`config.mk`:
```
export PLATFORM = ihp-sg13g2
export DESIGN_NAME = fetch_sequencer
export DESIGN_NICKNAME = d
export VERILOG_FILES = /design/src/rtl/mcu51_pkg.sv /design/src/rtl/op_len_decode.sv /design/src/rtl/fetch_sequencer.sv
export SDC_FILE = /design/constraint.sdc
export NUM_CORES = 1
export LEC_CHECK = 0
export BUFFER_PORTS_ARGS = -buffer_cell sg13g2_buf_2
export CAP_MARGIN = 10
export CORE_ASPECT_RATIO = 1.2
export CORE_UTILIZATION = 45
export DETAILED_ROUTE_END_ITERATION = 12
export PLACE_DENSITY = 0.66
export SETUP_SLACK_MARGIN = 0.3
export SKIP_LAST_GASP = 1
export SLEW_MARGIN = 15
export SYNTH_ARGS = -nofsm -noshare
export SYNTH_HDL_FRONTEND = slang
export SYNTH_HIERARCHICAL = 1
export SYNTH_SLANG_ARGS = --single-unit
```
`constraint.sdc`:
```
create_clock -name clk -period 2 [get_ports clk]
set_input_delay 0 -clock clk [delete_from_list [all_inputs] [get_ports clk]]
set_output_delay 0 -clock clk [all_outputs]
set_load 0.03 [all_outputs]
```
`src/rtl/mcu51_pkg.sv`:
```
// mcu51_pkg: shared definitions for the MCU51 timing/fetch logic.
//   - machine-cycle frame size (STATES x PHASES clocks)
//   - state counter encodings S1..S6
//   - fetch FSM enum
//   - slot positions as {state, phase}: capture clocks and ALE clocks
//   - eff_cycles(): machine cycles an instruction really occupies
package mcu51_pkg;

  localparam int STATES = 6;
  localparam int PHASES = 2;

  localparam logic [2:0] ST_S1 = 3'd0;
  localparam logic [2:0] ST_S2 = 3'd1;
  localparam logic [2:0] ST_S3 = 3'd2;
  localparam logic [2:0] ST_S4 = 3'd3;
  localparam logic [2:0] ST_S5 = 3'd4;
  localparam logic [2:0] ST_S6 = 3'd5;

  typedef enum logic [1:0] {
    OPC = 2'd0,
    B2  = 2'd1,
    B3  = 2'd2,
    EXE = 2'd3
  } fsm_e;

  // {state, phase}; phase 1 = P2
  localparam logic [3:0] POS_S3P2 = {ST_S3, 1'b1};
  localparam logic [3:0] POS_S6P2 = {ST_S6, 1'b1};
  localparam logic [3:0] POS_S1P2 = {ST_S1, 1'b1};
  localparam logic [3:0] POS_S4P2 = {ST_S4, 1'b1};

  // Two code bytes fit in one machine cycle, so a 3-byte opcode needs two
  // cycles even when its execution would only need one.
  function automatic logic [2:0] eff_cycles(input logic [1:0] len, input logic [2:0] cyc);
    logic [2:0] fetch_cyc;
    fetch_cyc = (len == 2'd3) ? 3'd2 : 3'd1;
    return (cyc > fetch_cyc) ? cyc : fetch_cyc;
  endfunction

endpackage

```
`src/rtl/op_len_decode.sv`:
```
// op_len_decode: combinational 8051 opcode table.
// Ports:
//   ir  - opcode byte
//   len - instruction length in bytes (1..3)
//   cyc - machine cycles (1, 2 or 4)
// Reserved A5 falls through to the 1-byte / 1-cycle default (NOP).
module op_len_decode (
  input  logic [7:0] ir,
  output logic [1:0] len,
  output logic [2:0] cyc
);

  always_comb begin
    len = 2'd1;
    cyc = 3'd1;
    casez (ir)
      // 2 bytes, 2 cycles: AJMP/ACALL, relative jumps, bit/C ops, PUSH/POP,
      // MOV dir,@Ri/Rn, MOV @Ri/Rn,dir, DJNZ Rn
      8'h?1, 8'h40, 8'h50, 8'h60, 8'h70, 8'h80, 8'h72, 8'h82, 8'h92,
      8'hA0, 8'hB0, 8'h86, 8'h87, 8'b1000_1???, 8'hA6, 8'hA7,
      8'b1010_1???, 8'hC0, 8'hD0, 8'b1101_1???: begin
        len = 2'd2;
        cyc = 3'd2;
      end
      // 3 bytes, 2 cycles
      8'h02, 8'h12, 8'h10, 8'h20, 8'h30, 8'h43, 8'h53, 8'h63, 8'h75,
      8'h85, 8'h90, 8'hB4, 8'hB5, 8'b1011_011?, 8'b1011_1???, 8'hD5: begin
        len = 2'd3;
        cyc = 3'd2;
      end
      // 1 byte, 2 cycles: RET/RETI, JMP @A+DPTR, MOVC, INC DPTR, MOVX
      8'h22, 8'h32, 8'h73, 8'h83, 8'h93, 8'hA3, 8'hE0, 8'hE2, 8'hE3,
      8'hF0, 8'hF2, 8'hF3: begin
        len = 2'd1;
        cyc = 3'd2;
      end
      // DIV AB, MUL AB
      8'h84, 8'hA4: begin
        len = 2'd1;
        cyc = 3'd4;
      end
      // 2 bytes, 1 cycle
      8'h05, 8'h15, 8'h24, 8'h25, 8'h34, 8'h35, 8'h42, 8'h44, 8'h45,
      8'h52, 8'h54, 8'h55, 8'h62, 8'h64, 8'h65, 8'h74, 8'h76, 8'h77,
      8'b0111_1???, 8'h94, 8'h95, 8'hA2, 8'hB2, 8'hC2, 8'hC5, 8'hD2,
      8'hE5, 8'hF5: begin
        len = 2'd2;
        cyc = 3'd1;
      end
      default: begin
        len = 2'd1;
        cyc = 3'd1;
      end
    endcase
  end

endmodule

```
`src/rtl/fetch_sequencer.sv`:
```
// fetch_sequencer: 8051 machine-cycle timing and code fetch sequencer.
// Ports:
//   clk, reset (sync, active high, dominates hold), hold (freeze + quiet)
//   ea       - 1 internal ROM, 0 external ROM (only affects psen)
//   ir       - opcode from the IR register, valid the clk after ir_en
//   jump_req - PC load request, honoured only on the exec_last clock
//   state/phase - S1..S6 (0..5) / P1,P2 (0,1)
//   ale, psen (active low), code_cs - external bus strobes
//   ir_en, op1_en, op2_en, pc_en, exec_last - one-clk pulses
//   mcycle   - machine cycle index within the instruction
//
// FSM:
//   state | meaning
//   OPC   | opcode fetch in slot A of mcycle 0
//   B2    | slot B of mcycle 0, byte 2 if len >= 2
//   B3    | slot A of mcycle 1, byte 3
//   EXE   | no fetch, wait for S6P2 of the last machine cycle
module fetch_sequencer
  import mcu51_pkg::*;
(
  input  logic       clk,
  input  logic       reset,
  input  logic       ea,
  input  logic       hold,
  input  logic [7:0] ir,
  input  logic       jump_req,
  output logic [2:0] state,
  output logic       phase,
  output logic       ale,
  output logic       psen,
  output logic       code_cs,
  output logic       ir_en,
  output logic       op1_en,
  output logic       op2_en,
  output logic       pc_en,
  output logic       exec_last,
  output logic [1:0] mcycle
);

  fsm_e       fsm, fsm_nx;
  logic [2:0] state_nx;
  logic       phase_nx;
  logic [1:0] mcycle_nx;
  logic [1:0] len;
  logic [2:0] cyc;
  logic [2:0] ncyc;
  logic [1:0] last_mc;
  logic [3:0] pos;
  logic       cap_a, cap_b, win_a, win_b, slot_act;

  op_len_decode u_dec (
    .ir  (ir),
    .len (len),
    .cyc (cyc)
  );

  assign ncyc    = eff_cycles(len, cyc);
  // ncyc of 4 wraps to index 3 here, which is what we want
  assign last_mc = ncyc[1:0] - 2'd1;
  assign pos     = {state, phase};
  assign cap_a   = (pos == POS_S3P2);
  assign cap_b   = (pos == POS_S6P2);
  assign win_a   = (state == ST_S2) || (state == ST_S3);
  assign win_b   = (state == ST_S5) || (state == ST_S6);

  always_ff @(posedge clk) begin
    if (reset) begin
      state  <= ST_S1;
      phase  <= 1'b0;
      mcycle <= 2'd0;
      fsm    <= OPC;
    end else if (!hold) begin
      state  <= state_nx;
      phase  <= phase_nx;
      mcycle <= mcycle_nx;
      fsm    <= fsm_nx;
    end
  end

  always_comb begin
    phase_nx  = (phase == 1'(PHASES - 1)) ? 1'b0 : 1'b1;
    state_nx  = state;
    if (phase == 1'(PHASES - 1))
      state_nx = (state == 3'(STATES - 1)) ? ST_S1 : state + 3'd1;
    mcycle_nx = cap_b ? mcycle + 2'd1 : mcycle;
    fsm_nx    = fsm;
    slot_act  = 1'b0;
    ir_en     = 1'b0;
    op1_en    = 1'b0;
    op2_en    = 1'b0;
    exec_last = 1'b0;
    pc_en     = 1'b0;
    ale       = 1'b0;
    psen      = 1'b1;
    code_cs   = 1'b0;

    if (!reset && !hold) begin
      ale = (pos == POS_S1P2) || (pos == POS_S4P2);

      case (fsm)
        OPC: begin
          slot_act = win_a;
          if (cap_a) begin
            ir_en  = 1'b1;
            fsm_nx = B2;
          end
        end
        B2: begin
          slot_act = win_b && (len >= 2'd2);
          if (cap_b) begin
            op1_en = (len >= 2'd2);
            // single-cycle instructions end on this same S6P2
            if (ncyc == 3'd1) begin
              exec_last = 1'b1;
              fsm_nx    = OPC;
            end else if (len == 2'd3) begin
              fsm_nx = B3;
            end else begin
              fsm_nx = EXE;
            end
          end
        end
        B3: begin
          slot_act = win_a;
          if (cap_a) begin
            op2_en = 1'b1;
            fsm_nx = EXE;
          end
        end
        EXE: begin
          if (cap_b && (mcycle == last_mc)) begin
            exec_last = 1'b1;
            fsm_nx    = OPC;
          end
        end
        default: fsm_nx = OPC;
      endcase

      if (exec_last)
        mcycle_nx = 2'd0;
      code_cs = slot_act;
      psen    = slot_act ? ea : 1'b1;
      pc_en   = ir_en || op1_en || op2_en || (exec_last && jump_req);
    end
  end

endmodule
```
==> results of run 1 <==
-- per-stage QoR --
stage                     instance area (µm²)  std cells  hold slack [ns]  utilization, %  setup WS [ns]
after floorplan                          2320        191            0.130               -          0.402
after global placement                   2450        223            0.143            50.3          0.170
after detailed placement                 2450        223            0.152            50.3          0.103
after CTS                                2660        235           0.0886            54.7          0.300
after global routing                     2910        248           0.0927            59.9         0.0933
final                                    2910        248           0.0952            59.9          0.226
-- kinds of logic after synthesis --
kind of cell | after synthesis
xor gates and xnor gates | 5
DFF | 8
AOI/OAI and AO/OA | 36
muxes | 3
buffers and inverters | 22
other | 1
and+or+nand+nor | 109
-- registers in the layout, indices dropped and copies added, names as in the netlist --
signal,count
fsm,2
mcycle,2
phase,1
state,3
-- synth_stat cells --
| library cell | n |
|---|---|
| a21o_1 | 3 |
| a21oi_1 | 11 |
| a221oi_1 | 5 |
| a22oi_1 | 4 |
| and2_1 | 13 |
| and3_1 | 5 |
| and4_1 | 2 |
| buf_1 | 1 |
| buf_16 | 1 |
| buf_4 | 3 |
| buf_8 | 6 |
| dfrbpq_1 | 8 |
| inv_1 | 11 |
| mux2_1 | 3 |
| nand2_1 | 10 |
| nand2_2 | 2 |
| nand2b_1 | 5 |
| nand3_1 | 6 |
| nand3b_1 | 7 |
| nand4_1 | 7 |
| nor2_1 | 14 |
| nor2_2 | 2 |
| nor2b_1 | 10 |
| nor2b_2 | 2 |
| nor3_1 | 9 |
| nor4_1 | 4 |
| o21ai_1 | 13 |
| or2_1 | 3 |
| or2_2 | 1 |
| or3_1 | 3 |
| or4_1 | 3 |
| or4_2 | 1 |
| tiehi | 1 |
| xnor2_1 | 2 |
| xor2_1 | 3 |
-- layout make-up --
cell class	count	area, µm²	share of cell area [%]
clock buffer	3	43.5	1.49
tie	8	58.1	1.99
multi-input combinational	153	1590	54.5
timing repair buffer	65	769	26.4
sequential	8	392	13.4
inverter	11	61.7	2.12
-- tightest hold or removal path: stages --
cell and delay [ns]:
buf_2 0.08, nor2b_1 0.11, nor3_1 0.04
-- power groups by stage --
stage                     combinational, W   clock, W  sequential (W)
after floorplan                  0.0000971          0        0.000228
after global placement            0.000116          0        0.000224
after detailed placement          0.000120          0        0.000225
after CTS                         0.000137  0.0000984        0.000222
after global routing              0.000176   0.000104        0.000222
final                             0.000162  0.0000951        0.000222
-- what timing repair did --
| item | 4_1_cts | 5_1_grt |
|---|---|---|
| pin swaps | 13 | 13 |
| endpoints found under the setup margin | 3 | 8 |
| hold buffers | 1 | 0 |
| setup buffers | 8 | 13 |
| gates resized for setup | 19 | 17 |
| endpoints found under the hold margin | 2 | 0 |
-- worst max path at each step --
stage,from,to,slack [ns]
after floorplan,ir[2],pc_en,0.40
after global placement,ir[6],mcycle[0]$_SDFFE_PP0N_,0.17
after detailed placement,ir[6],mcycle[0]$_SDFFE_PP0N_,0.10
after CTS,ir[6],pc_en,0.30
after global routing,ir[5],pc_en,0.09
final,ir[5],pc_en,0.23
-- metal layers --
| metal | up-vias | routed length, µm |
|---|---|---|
| Metal1 | 785 | - |
| Metal2 | 705 | 2790 |
| Metal3 | 97 | 2090 |
| Metal4 | 2 | 626 |
| Metal5 | - | 1 |
==> metrics.md, run 1 <==
| Metric | Value |
|---|---|
| Status | finished clean |
| H-tree levels | 1 |
| Hold depth | 3 |
| Max-slew violations | 0 |
| Gr ovfl total | 0 |
| Commonest non-fill, non-tap cells in the layout | buf_2 (25), buf_1 (24), and2_1 (13), nor2_1 (13), o21ai_1 (13) |
| Ranking of synthesized cells by area | dfrbpq_1 (17%), buf_8 (6.2%), and2_1 (5.2%) |
| Post-Synthesis Cell Area | about 0.0023 mm² |
| Root buffer cell | buf_4 |
| Layout Skew | approximately 0.0041 ns |
| Most common cell after layout, fill and taps aside | buf_2 |
| Die area | roughly 0.011 mm² |
| CP Buf/Inv Count | 3 |
| CP Depth | 13 |
| Switching Fraction | 25.3% |
| Metal2 usage | 17.8% |
| Clk sinks | 8 |
| CP Class | in -> out |
| Post-DP HPWL | around 4.1 mm |
| Max-fanout violation count | 0 |
| VDD IR max | approximately 1.8 mV |
| Part of the power in registers | between 40% and 50% |
| Distinct cell type count after synthesis | 35 |
| Routed vias/inst | roughly 6.4 |
| Share of the synthesized area in the top cell type | 17.3% |
| Worst R2R Path Depth | 8 |
| Max Fclk | 564 MHz |
| R2R Path Start | state[2]$_SDFFE_PP0P_ |
| Total track usage | between 6 and 7% |
| Final Net Count | 263 |
| Clk pin slew, worst setup/hold paths | ~0.040 ns |
| Max transition margin | approximately nine tenths |
| Max clock buf depth | 2 |
| Chip Height | around 110 µm |
| Starting DRC count in detailed routing | ~170 |
| Number of global-route vias before repair | between 1,000 and 1,500 |
| CTS Buf Count | 3 |
| Area growth, synth to finish | 28.6% |
| Max incr delay on CP | approximately 0.24 ns |
| DRC violations left | 0 |
| Largest family of logic cells by synthesized area | simple AND/OR/NAND/NOR gates |
| Gate power share | about 34% |
| Clock power frac | between 10% and 20% |
| Min cycle time layout | roughly 1.8 ns |
| TritonCTS clock tree | built |
| Switching pwr | between 0.0001 and 0.00015 W |
| Clock latency on the worst-skew pair | approximately 0.17 ns |
| P_int | 0.000358 W |
| PwrDens | between 150 and 200 mW/mm² |
| Max-cap violations | 0 |
| Post-synthesis cell count | 184 |
| Crit path max-delay family | simple AND/OR/NAND/NOR gates |
| First-pass iteration count of the detailed router | 4 |
| Post-synthesis xor/xnor area fraction | around 3.2% |
| Synth warn | 4 |
| Hold WC Path Type | in -> reg |
| Wire length per cell | around 22 µm |
| Crit path arrival time | 1.77 ns |
| Tapcells | 0 |
| Slew of the pin with the lowest slew margin | roughly 0.30 ns |
| Crit-path max FO | 8 |
| Port Buffers | 26 |
| Core Region | roughly 0.0049 mm² |
| GR Util Metal3 | under 10% |
| Slowest-stage cell, CP | or4_1 |
| GP Congestion | between 0.5 and 0.6 |
| First-pass GRT wire length | roughly 8.4 mm |
| Yosys top cell by area | dfrbpq_1 |
| Complex-gate fraction of the synthesized area | between 10% and 20% |
| Grt peak-use layer | Metal2 |
| Mux cell area share after synthesis | ~2.4% |
| Worst setup EP type | primary output |
| Site row count | 20 |
| Starting density of the core | 46.6% |
| Largest net degree at the start of global routing | 9 |
| Via count | around 1,600 |
| # IOs | 27 |
| Final Hold Viols | 0 |
| Worst Hold Endpoint | phase$_SDFFE_PP0N_ |
| Total power | 0.000480 W |
| Syn Area/Cell | 12.3 µm² |
| Setup TNS | 0 ns |
| Die width | around 100 µm |
| Startpoint types | input port |
| # diodes | 0 |
| Reg2reg end | fsm[0]$_SDFFE_PP0P_ |
| Sequential area share after synthesis | roughly 17% |
| Leak pwr | between 100 and 150 nW |
| Metal4 GRT Util | roughly 1.4% |
| Hold_sp | hold |
| RSZ-0062 raised after global routing | yes |
| Fin crit share | between 80% and 90% |
| Initial antenna violation count | 0 |
| Synthesized flop and latch total | 8 |
| Layout fillers | between 200 and 300 |
| FF-to-FF setup slack | ~0.7 ns |
| Final setup vio count | 0 |
| Simple-gate share of the synthesized area | 47.2% |
| Antenna Violating Nets Remaining | 0 |
| Share of post-route cells with drive strength above 1 | between 20% and 30% |
| Data required, critical path | roughly 2.0 ns |
| CP Cell Sequence | buf_2 -> buf_8 -> nor2b_1 -> a22oi_1 -> o21ai_1 -> or4_1 -> or4_1 -> and2_1 -> a221oi_1 -> nand4_1 -> and3_1 -> o21ai_1 -> buf_2 |
| Final wirelength | 5.51 mm |
Note: power is estimated with default switching activity, not from simulation.
==> inputs of run 2 (changes only) <==
--- a/config.mk
+++ b/config.mk
@@ -9,8 +9,10 @@
 export CAP_MARGIN = 10
 export CORE_ASPECT_RATIO = 1.2
 export CORE_UTILIZATION = 45
+export CTS_CLUSTER_SIZE = 8
 export DETAILED_ROUTE_END_ITERATION = 12
 export PLACE_DENSITY = 0.66
+export REMOVE_ABC_BUFFERS = 1
 export SETUP_SLACK_MARGIN = 0.3
 export SKIP_LAST_GASP = 1
 export SLEW_MARGIN = 15
==> constraint.sdc (replaced) <==
create_clock -name clk -period 1.85 [get_ports clk]
set_input_delay 0 -clock clk [delete_from_list [all_inputs] [get_ports clk]]
set_output_delay 0 -clock clk [all_outputs]
set_load 0.03 [all_outputs]
==> run 2 against run 1 <==
Worst setup slack got worse by 0.12 ns; die area unchanged; sequential share of layout area decreased by 0.83 points; routed wire length increased by 2.3%; critical endpoint unchanged; largest power group unchanged; highest routed layer is now Metal4.
==> metrics.md, run 2 (synthesis results as in run 1) <==
| Metric | Value |
|---|---|
| RSZ-0062 raised after global routing | yes |
| Commonest non-fill, non-tap cells in the layout | buf_1 (26), buf_2 (18), and2_1 (13), nor2_1 (13), o21ai_1 (13) |
| Max-fanout violation count | 0 (unchanged) |
| Status | finished clean |
| Max-cap violations | 0 (unchanged) |
| Switching Fraction | 24.8% (-0.45 points) |
| Number of flip-flops under the largest register name | 3 (unchanged) |
| Max clock buf depth | 2 (unchanged) |
| Worst setup EP type | primary output |
| Data required, critical path | 1.85 ns (-0.15 ns) |
| Final wirelength | 5.64 mm (+2.3%) |
| Gate power share | 36.5% (+2.6 points) |
| Max incr delay on CP | 0.25 ns (about the same) |
| Largest net degree at the start of global routing | 9 (unchanged) |
| Fin crit share | between 90% and 100% |
| TritonCTS clock tree | built |
| Starting density of the core | 46.6% (unchanged) |
| Part of the power in registers | 44.6% (-1.7 points) |
| First-pass iteration count of the detailed router | 4 (unchanged) |
| Initial antenna violation count | 0 (unchanged) |
| Slowest-stage cell, CP | or4_1 |
| Share of post-route cells with drive strength above 1 | 23.5% (+0.50 points) |
| Max-slew violations | 0 (unchanged) |
| Via count | 1,583 (-0.38%) |
| # IOs | 27 (unchanged) |
| Registers with the most flip-flops | state: 3 flops, fsm: 2 flops, mcycle: 2 flops |
| Root buffer cell | buf_4 |
| Crit path max-delay family | simple AND/OR/NAND/NOR gates |
| Clk pin slew, worst setup/hold paths | 0.04 ns (about the same) |
| DRC violations left | 0 (unchanged) |
| Port Buffers | 26 (unchanged) |
| Number of global-route vias before repair | 1,474 (+2.8%) |
| Reg with most FFs | state |
| Site row count | 20 (unchanged) |
| P_int | 0.000405 W (+13%) |
| CP Class | in -> out |
| Final core utilization | 63.8% (+3.9 points) |
| DP Worst Slack | 0.0170 ns (-0.0857 ns) |
| Final Net Count | 262 (-0.38%) |
| PwrDens | 173 mW/mm² (+5.4%) |
| Layout Skew | 0.000771 ns (-0.00333 ns) |
| GP Congestion | 0.530 (+0.88%) |
| Clk sinks | 8 (unchanged) |
| VDD IR max | 1.14 mV (-36%) |
| WL Metal3 | 2.15 mm (+2.8%) |
| Final setup vio count | 0 (unchanged) |
| Routed vias/inst | 6.41 (about the same) |
| Crit-path max FO | 8 (unchanged) |
| Gr ovfl total | 0 (unchanged) |
| WL Metal2 | 2.75 mm (-1.5%) |
| Hold WC Path Type | in -> reg |
| Most common cell after layout, fill and taps aside | buf_1 |
| Max Fclk | 573 MHz |
| Total power | 0.000538 W (+12%) |
| Min cycle time layout | 1.75 ns |
| Switching pwr | 0.000134 W (+10%) |
| CTS Buf Count | 3 (unchanged) |
| Antenna Violating Nets Remaining | 0 (unchanged) |
| CP Buf/Inv Count | 5 (+2) |
| Starting DRC count in detailed routing | 172 (+3.0%) |
| Metal4 wire len | 736 µm (+18%) |
| H-tree levels | 1 (unchanged) |
| CP Cell Sequence | buf_8 -> buf_16 -> nor2_1 -> a22oi_1 -> o21ai_1 -> or4_1 -> or4_1 -> buf_1 -> buf_1 -> nand2_1 -> nand4_1 -> a21oi_1 -> nand2_1 -> o21ai_1 -> buf_2 |
| Tapcells | 0 (unchanged) |
| Slew of the pin with the lowest slew margin | 0.321 ns (+0.0246 ns) |
| Clock power frac | 18.9% (-0.9 points) |
| Crit path arrival time | 1.75 ns (-0.02 ns) |
| Area growth, synth to finish | 37.0% |
| Core Region | 0.00486 mm² (unchanged) |
| Final WS setup | 0.105 ns (-0.121 ns) |
| Chip Height | 113 µm (unchanged) |
| Total track usage | 7.10% (+0.53 points) |
| Max transition margin | 87.2% (-0.98 points) |
| Post-DP HPWL | 4.11 mm (+0.82%) |
| Clock latency on the worst-skew pair | 0.16 ns (about the same) |
| # diodes | 0 (unchanged) |
| Die area | 0.0112 mm² (unchanged) |
| First-pass GRT wire length | 9.07 mm (+8.4%) |
| Startpoint types | input port |
| Final Hold Viols | 0 (unchanged) |
| Wire length per cell | 22.8 µm (+2.7%) |
| Leak pwr | 135 nW (-3.1%) |
| Die width | 99.8 µm (unchanged) |
[run 2: timing repair]
item                                    CTS  global route
hold endpoints to repair                  3             0
hold buffers                              1             0
resized for setup                        42             9
endpoints found under the setup margin    8             8
setup buffers                            13             4
gates cloned                              0             0
pin swaps                                20            19
[run 2: through the flow]
stage | TNS (ns) | instances | hold WS (ns) | instance area (µm²)
after floorplan | 0 | 180 | 0.0527 | 2080
after global placement | 0 | 226 | 0.164 | 2470
after detailed placement | 0 | 226 | 0.163 | 2470
after CTS | 0 | 243 | 0.0821 | 2960
after global routing | -0.0202 | 247 | 0.103 | 3100
final | 0 | 247 | 0.0817 | 3100
[run 2: power groups by stage]
| stage | clock (W) | sequential (W) | combinational (W) |
|---|---|---|---|
| after global placement | 0 | 0.000243 | 0.000126 |
| after floorplan | 0 | 0.000247 | 0.0000726 |
| after detailed placement | 0 | 0.000243 | 0.000131 |
| after CTS | 0.000104 | 0.000240 | 0.000175 |
| after global routing | 0.000112 | 0.000240 | 0.000213 |
| final | 0.000102 | 0.000240 | 0.000197 |
[run 2: tightest hold or removal path, cell delays in order]
cell,delay (ns)
buf_2,0.08
nor2b_1,0.10
nor3_1,0.04
[run 2: area by class of cell]
| class | count | area [µm²] |
|---|---|---|
| Tie cell | 8 | 58.1 |
| Sequential cell | 8 | 392 |
| Multi-Input combinational cell | 153 | 1610 |
| Inverter | 11 | 63.5 |
| Timing Repair Buffer | 64 | 938 |
| Fill cell | 255 | 1760 |
| Clock buffer | 3 | 43.5 |
[run 2: final timing paths]
path                          from                endpoint  slack [ns]  cells after the start
max                          ir[0]                   pc_en        0.10                     15
min                           hold      phase$_SDFFE_PP0N_        0.08                      3
max reg2reg  state[2]$_SDFFE_PP0P_  mcycle[1]$_SDFFE_PP0N_        0.64                      6
min reg2reg  state[2]$_SDFFE_PP0P_   state[2]$_SDFFE_PP0P_        0.33                      2
[run 2: routing by layer]
layer	track usage (%)	part of all wire [%]	vias up
Metal4	1.04	13	0
Metal3	8.85	38	112
Metal2	19.9	49	690
Metal5	0	0	-
Metal1	-	-	781
==> inputs of run 3 (changes only) <==
==> constraint.sdc (replaced) <==
create_clock -name clk -period 1.85 [get_ports clk]
set_input_delay 0 -clock clk [delete_from_list [all_inputs] [get_ports clk]]
set_output_delay 0 -clock clk [all_outputs]
set_load 0.05 [all_outputs]
==> run 3 against run 2 <==
Worst hold slack better by 0.0019 ns; non-clock buffer count up 18; first-iteration DRC count fell by 21%; register-to-register slack lost 0.19 ns; sequential power is essentially flat; via count rose by 8.5%; clock power is essentially flat; worst setup slack worse by 0.058 ns; critical endpoint is now fsm[0]$_SDFFE_PP0P_.
==> metrics.md, run 3 (synthesis results as in run 1) <==
| Metric | Value |
|---|---|
| Status | finished clean |
| First-pass GRT wire length | 9.66 mm (+6.5%) |
| CP Cell Sequence | buf_8 -> buf_2 -> nor2b_1 -> o21ai_1 -> a21oi_1 -> or4_1 -> buf_1 -> nor2_1 -> nand3b_1 -> a221oi_1 -> nand4_1 -> buf_1 -> buf_1 -> buf_2 -> buf_2 -> nand4_1 -> a21oi_1 |
| Worst setup EP type | flop |
| Antenna Violating Nets Remaining | 0 (unchanged) |
| DP Worst Slack | -0.0126 ns (-0.0296 ns) |
| Total power | 0.000557 W (+3.4%) |
| PwrDens | 172 mW/mm² (-0.95%) |
| First-pass iteration count of the detailed router | 4 (unchanged) |
| Leak pwr | 131 nW (-3.3%) |
| DRC violations left | 0 (unchanged) |
| # diodes | 0 (unchanged) |
| Final setup vio count | 0 (unchanged) |
| Max incr delay on CP | 0.21 ns (-0.04 ns) |
| CTS Buf Count | 3 (unchanged) |
| Starting density of the core | 46.6% (unchanged) |
| Number of global-route vias before repair | 1,543 (+4.7%) |
| Max transition margin | 88.2% (+0.98 points) |
| Slew of the pin with the lowest slew margin | 0.297 ns (-0.0245 ns) |
| Crit path max-delay family | simple AND/OR/NAND/NOR gates |
| Setup TNS | 0 ns (unchanged) |
| Hold WC Path Type | in -> reg |
| Crit-path max FO | 8 (unchanged) |
| Post-DP HPWL | 4.34 mm (+5.7%) |
| Starting DRC count in detailed routing | 136 (-21%) |
| Clk sinks | 8 (unchanged) |
| CP Buf/Inv Count | 7 (+2) |
| Core Region | 0.00486 mm² (unchanged) |
| Final Net Count | 280 (+6.9%) |
| Max clock buf depth | 2 (unchanged) |
| Post-Layout Inst Area | 0.00324 mm² (+4.4%) |
| Gr ovfl total | 0 (unchanged) |
| Min cycle time layout | 1.80 ns (+0.0576 ns) |
| RSZ-0062 raised after global routing | yes |
| Slowest-stage cell, CP | or4_1 |
| Crit path arrival time | 1.85 ns (+0.10 ns) |
| Layout Skew | 0.00142 ns (+0.000648 ns) |
| DP Cell Count | 229 (+1.3%) |
| # hold bufs at CTS | 0 (-1) |
| Fin crit share | 97.4% (+3.1 points) |
| Via count | 1,718 (+8.5%) |
| Final Hold Viols | 0 (unchanged) |
| Routed vias/inst | 6.48 (+1.2%) |
| Tapcells | 0 (unchanged) |
| Registers with the most flip-flops | state: 3 flops, fsm: 2 flops, mcycle: 2 flops |
| Area growth, synth to finish | 43.0% |
| Die area | 0.0112 mm² (unchanged) |
| Placed Area | 0.00252 mm² (+2.0%) |
| Final WS setup | 0.0473 ns (-0.0576 ns) |
| Register Area | 392 µm² (unchanged) |
| Site row count | 20 (unchanged) |
| Reg with most FFs | state |
| Chip Height | 113 µm (unchanged) |
| CP Class | in -> reg |
| Data required, critical path | 1.89 ns (+0.04 ns) |
| Initial antenna violation count | 0 (unchanged) |
| Share of post-route cells with drive strength above 1 | 22.3% (-1.2 points) |
| Most common cell after layout, fill and taps aside | buf_1 |
| Wire length per cell | 23.9 µm (+4.7%) |
| Total track usage | 7.73% (+0.64 points) |
| GP Congestion | 0.528 (-0.36%) |
| Commonest non-fill, non-tap cells in the layout | buf_1 (42), buf_2 (20), and2_1 (13), nor2_1 (13), o21ai_1 (13) |
| Layout fillers | 238 (-6.7%) |
| Max Fclk | 555 MHz (-3.2%) |
| Number of flip-flops under the largest register name | 3 (unchanged) |
| Largest net degree at the start of global routing | 9 (unchanged) |
| Die width | 99.8 µm (unchanged) |
| Non-Filler Instances | 265 (+7.3%) |
| Max-slew violations | 0 (unchanged) |
| Clk pin slew, worst setup/hold paths | 0.04 ns (about the same) |
| Area occupied by multi-input gates | 0.00160 mm² (-0.45%) |
| # IOs | 27 (unchanged) |
| VDD IR max | 1.97 mV (+72%) |
| Max-cap violations | 0 (unchanged) |
| Root buffer cell | buf_4 |
| Startpoint types | input port |
| TritonCTS clock tree | built |
| Final wirelength | 6.34 mm (+12%) |
| Max-fanout violation count | 0 (unchanged) |
| Port Buffers | 26 (unchanged) |
| Clock latency on the worst-skew pair | 0.17 ns (about the same) |
| H-tree levels | 1 (unchanged) |
==> run 3: area by class of cell <==
| class | count | area share, % |
|---|---|---|
| inverters | 11 | 1.90 |
| multi-input cells | 153 | 49.4 |
| tie cells | 8 | 1.79 |
| repair buffers | 82 | 33.4 |
| clock buffers | 3 | 1.34 |
| flip-flops and latches | 8 | 12.1 |
==> run 3: worst paths after layout <==
path | cells past startpoint | startpoint | end | slack, ns
setup reg to reg | 10 | state[2]$_SDFFE_PP0P_ | fsm[0]$_SDFFE_PP0P_ | 0.45
hold reg to reg | 2 | phase$_SDFFE_PP0N_ | phase$_SDFFE_PP0N_ | 0.34
setup / recovery | 17 | ir[4] | fsm[0]$_SDFFE_PP0P_ | 0.05
hold / removal | 3 | hold | phase$_SDFFE_PP0N_ | 0.08
==> run 3: through the flow <==
step | hold slack [ns] | util, %
after global placement | 0.248 | 51.9
after global routing | 0.0937 | 66.6
after CTS | 0.0768 | 62.1
final | 0.0836 | 66.6
after detailed placement | 0.252 | 51.9
after floorplan | 0.0527 | -
==> run 3: timing repair <==
action	in CTS	in global routing
pin swaps	29	16
gates cloned	0	0
resized for setup	39	13
endpoints found under the setup margin	8	8
setup buffers	22	11
==> run 3: where the power goes <==
part / switching (W) / total, W / internal [W]
Combinational: 0.0000988 / 0.000211 / 0.000112
Clock: 0.0000457 / 0.000105 / 0.0000594
Sequential: 0.00000248 / 0.000240 / 0.000238
Total: 0.000147 / 0.000557 / 0.000410
==> run 3: tightest hold or removal path, delay by kind of cell <==
kind                   cells  cell delay [ns]
AND/OR/NAND/NOR            2             0.14
buffers and inverters      1             0.08
==> run 3: per-layer routing <==
| metal | global-route usage, % | wire length (µm) | up-vias |
|---|---|---|---|
| Metal4 | 1.34 | 1050 | 0 |
| Metal1 | - | - | 822 |
| Metal2 | 22.5 | 3080 | 753 |
| Metal5 | 0 | 0 | - |
| Metal3 | 8.89 | 2200 | 143 |
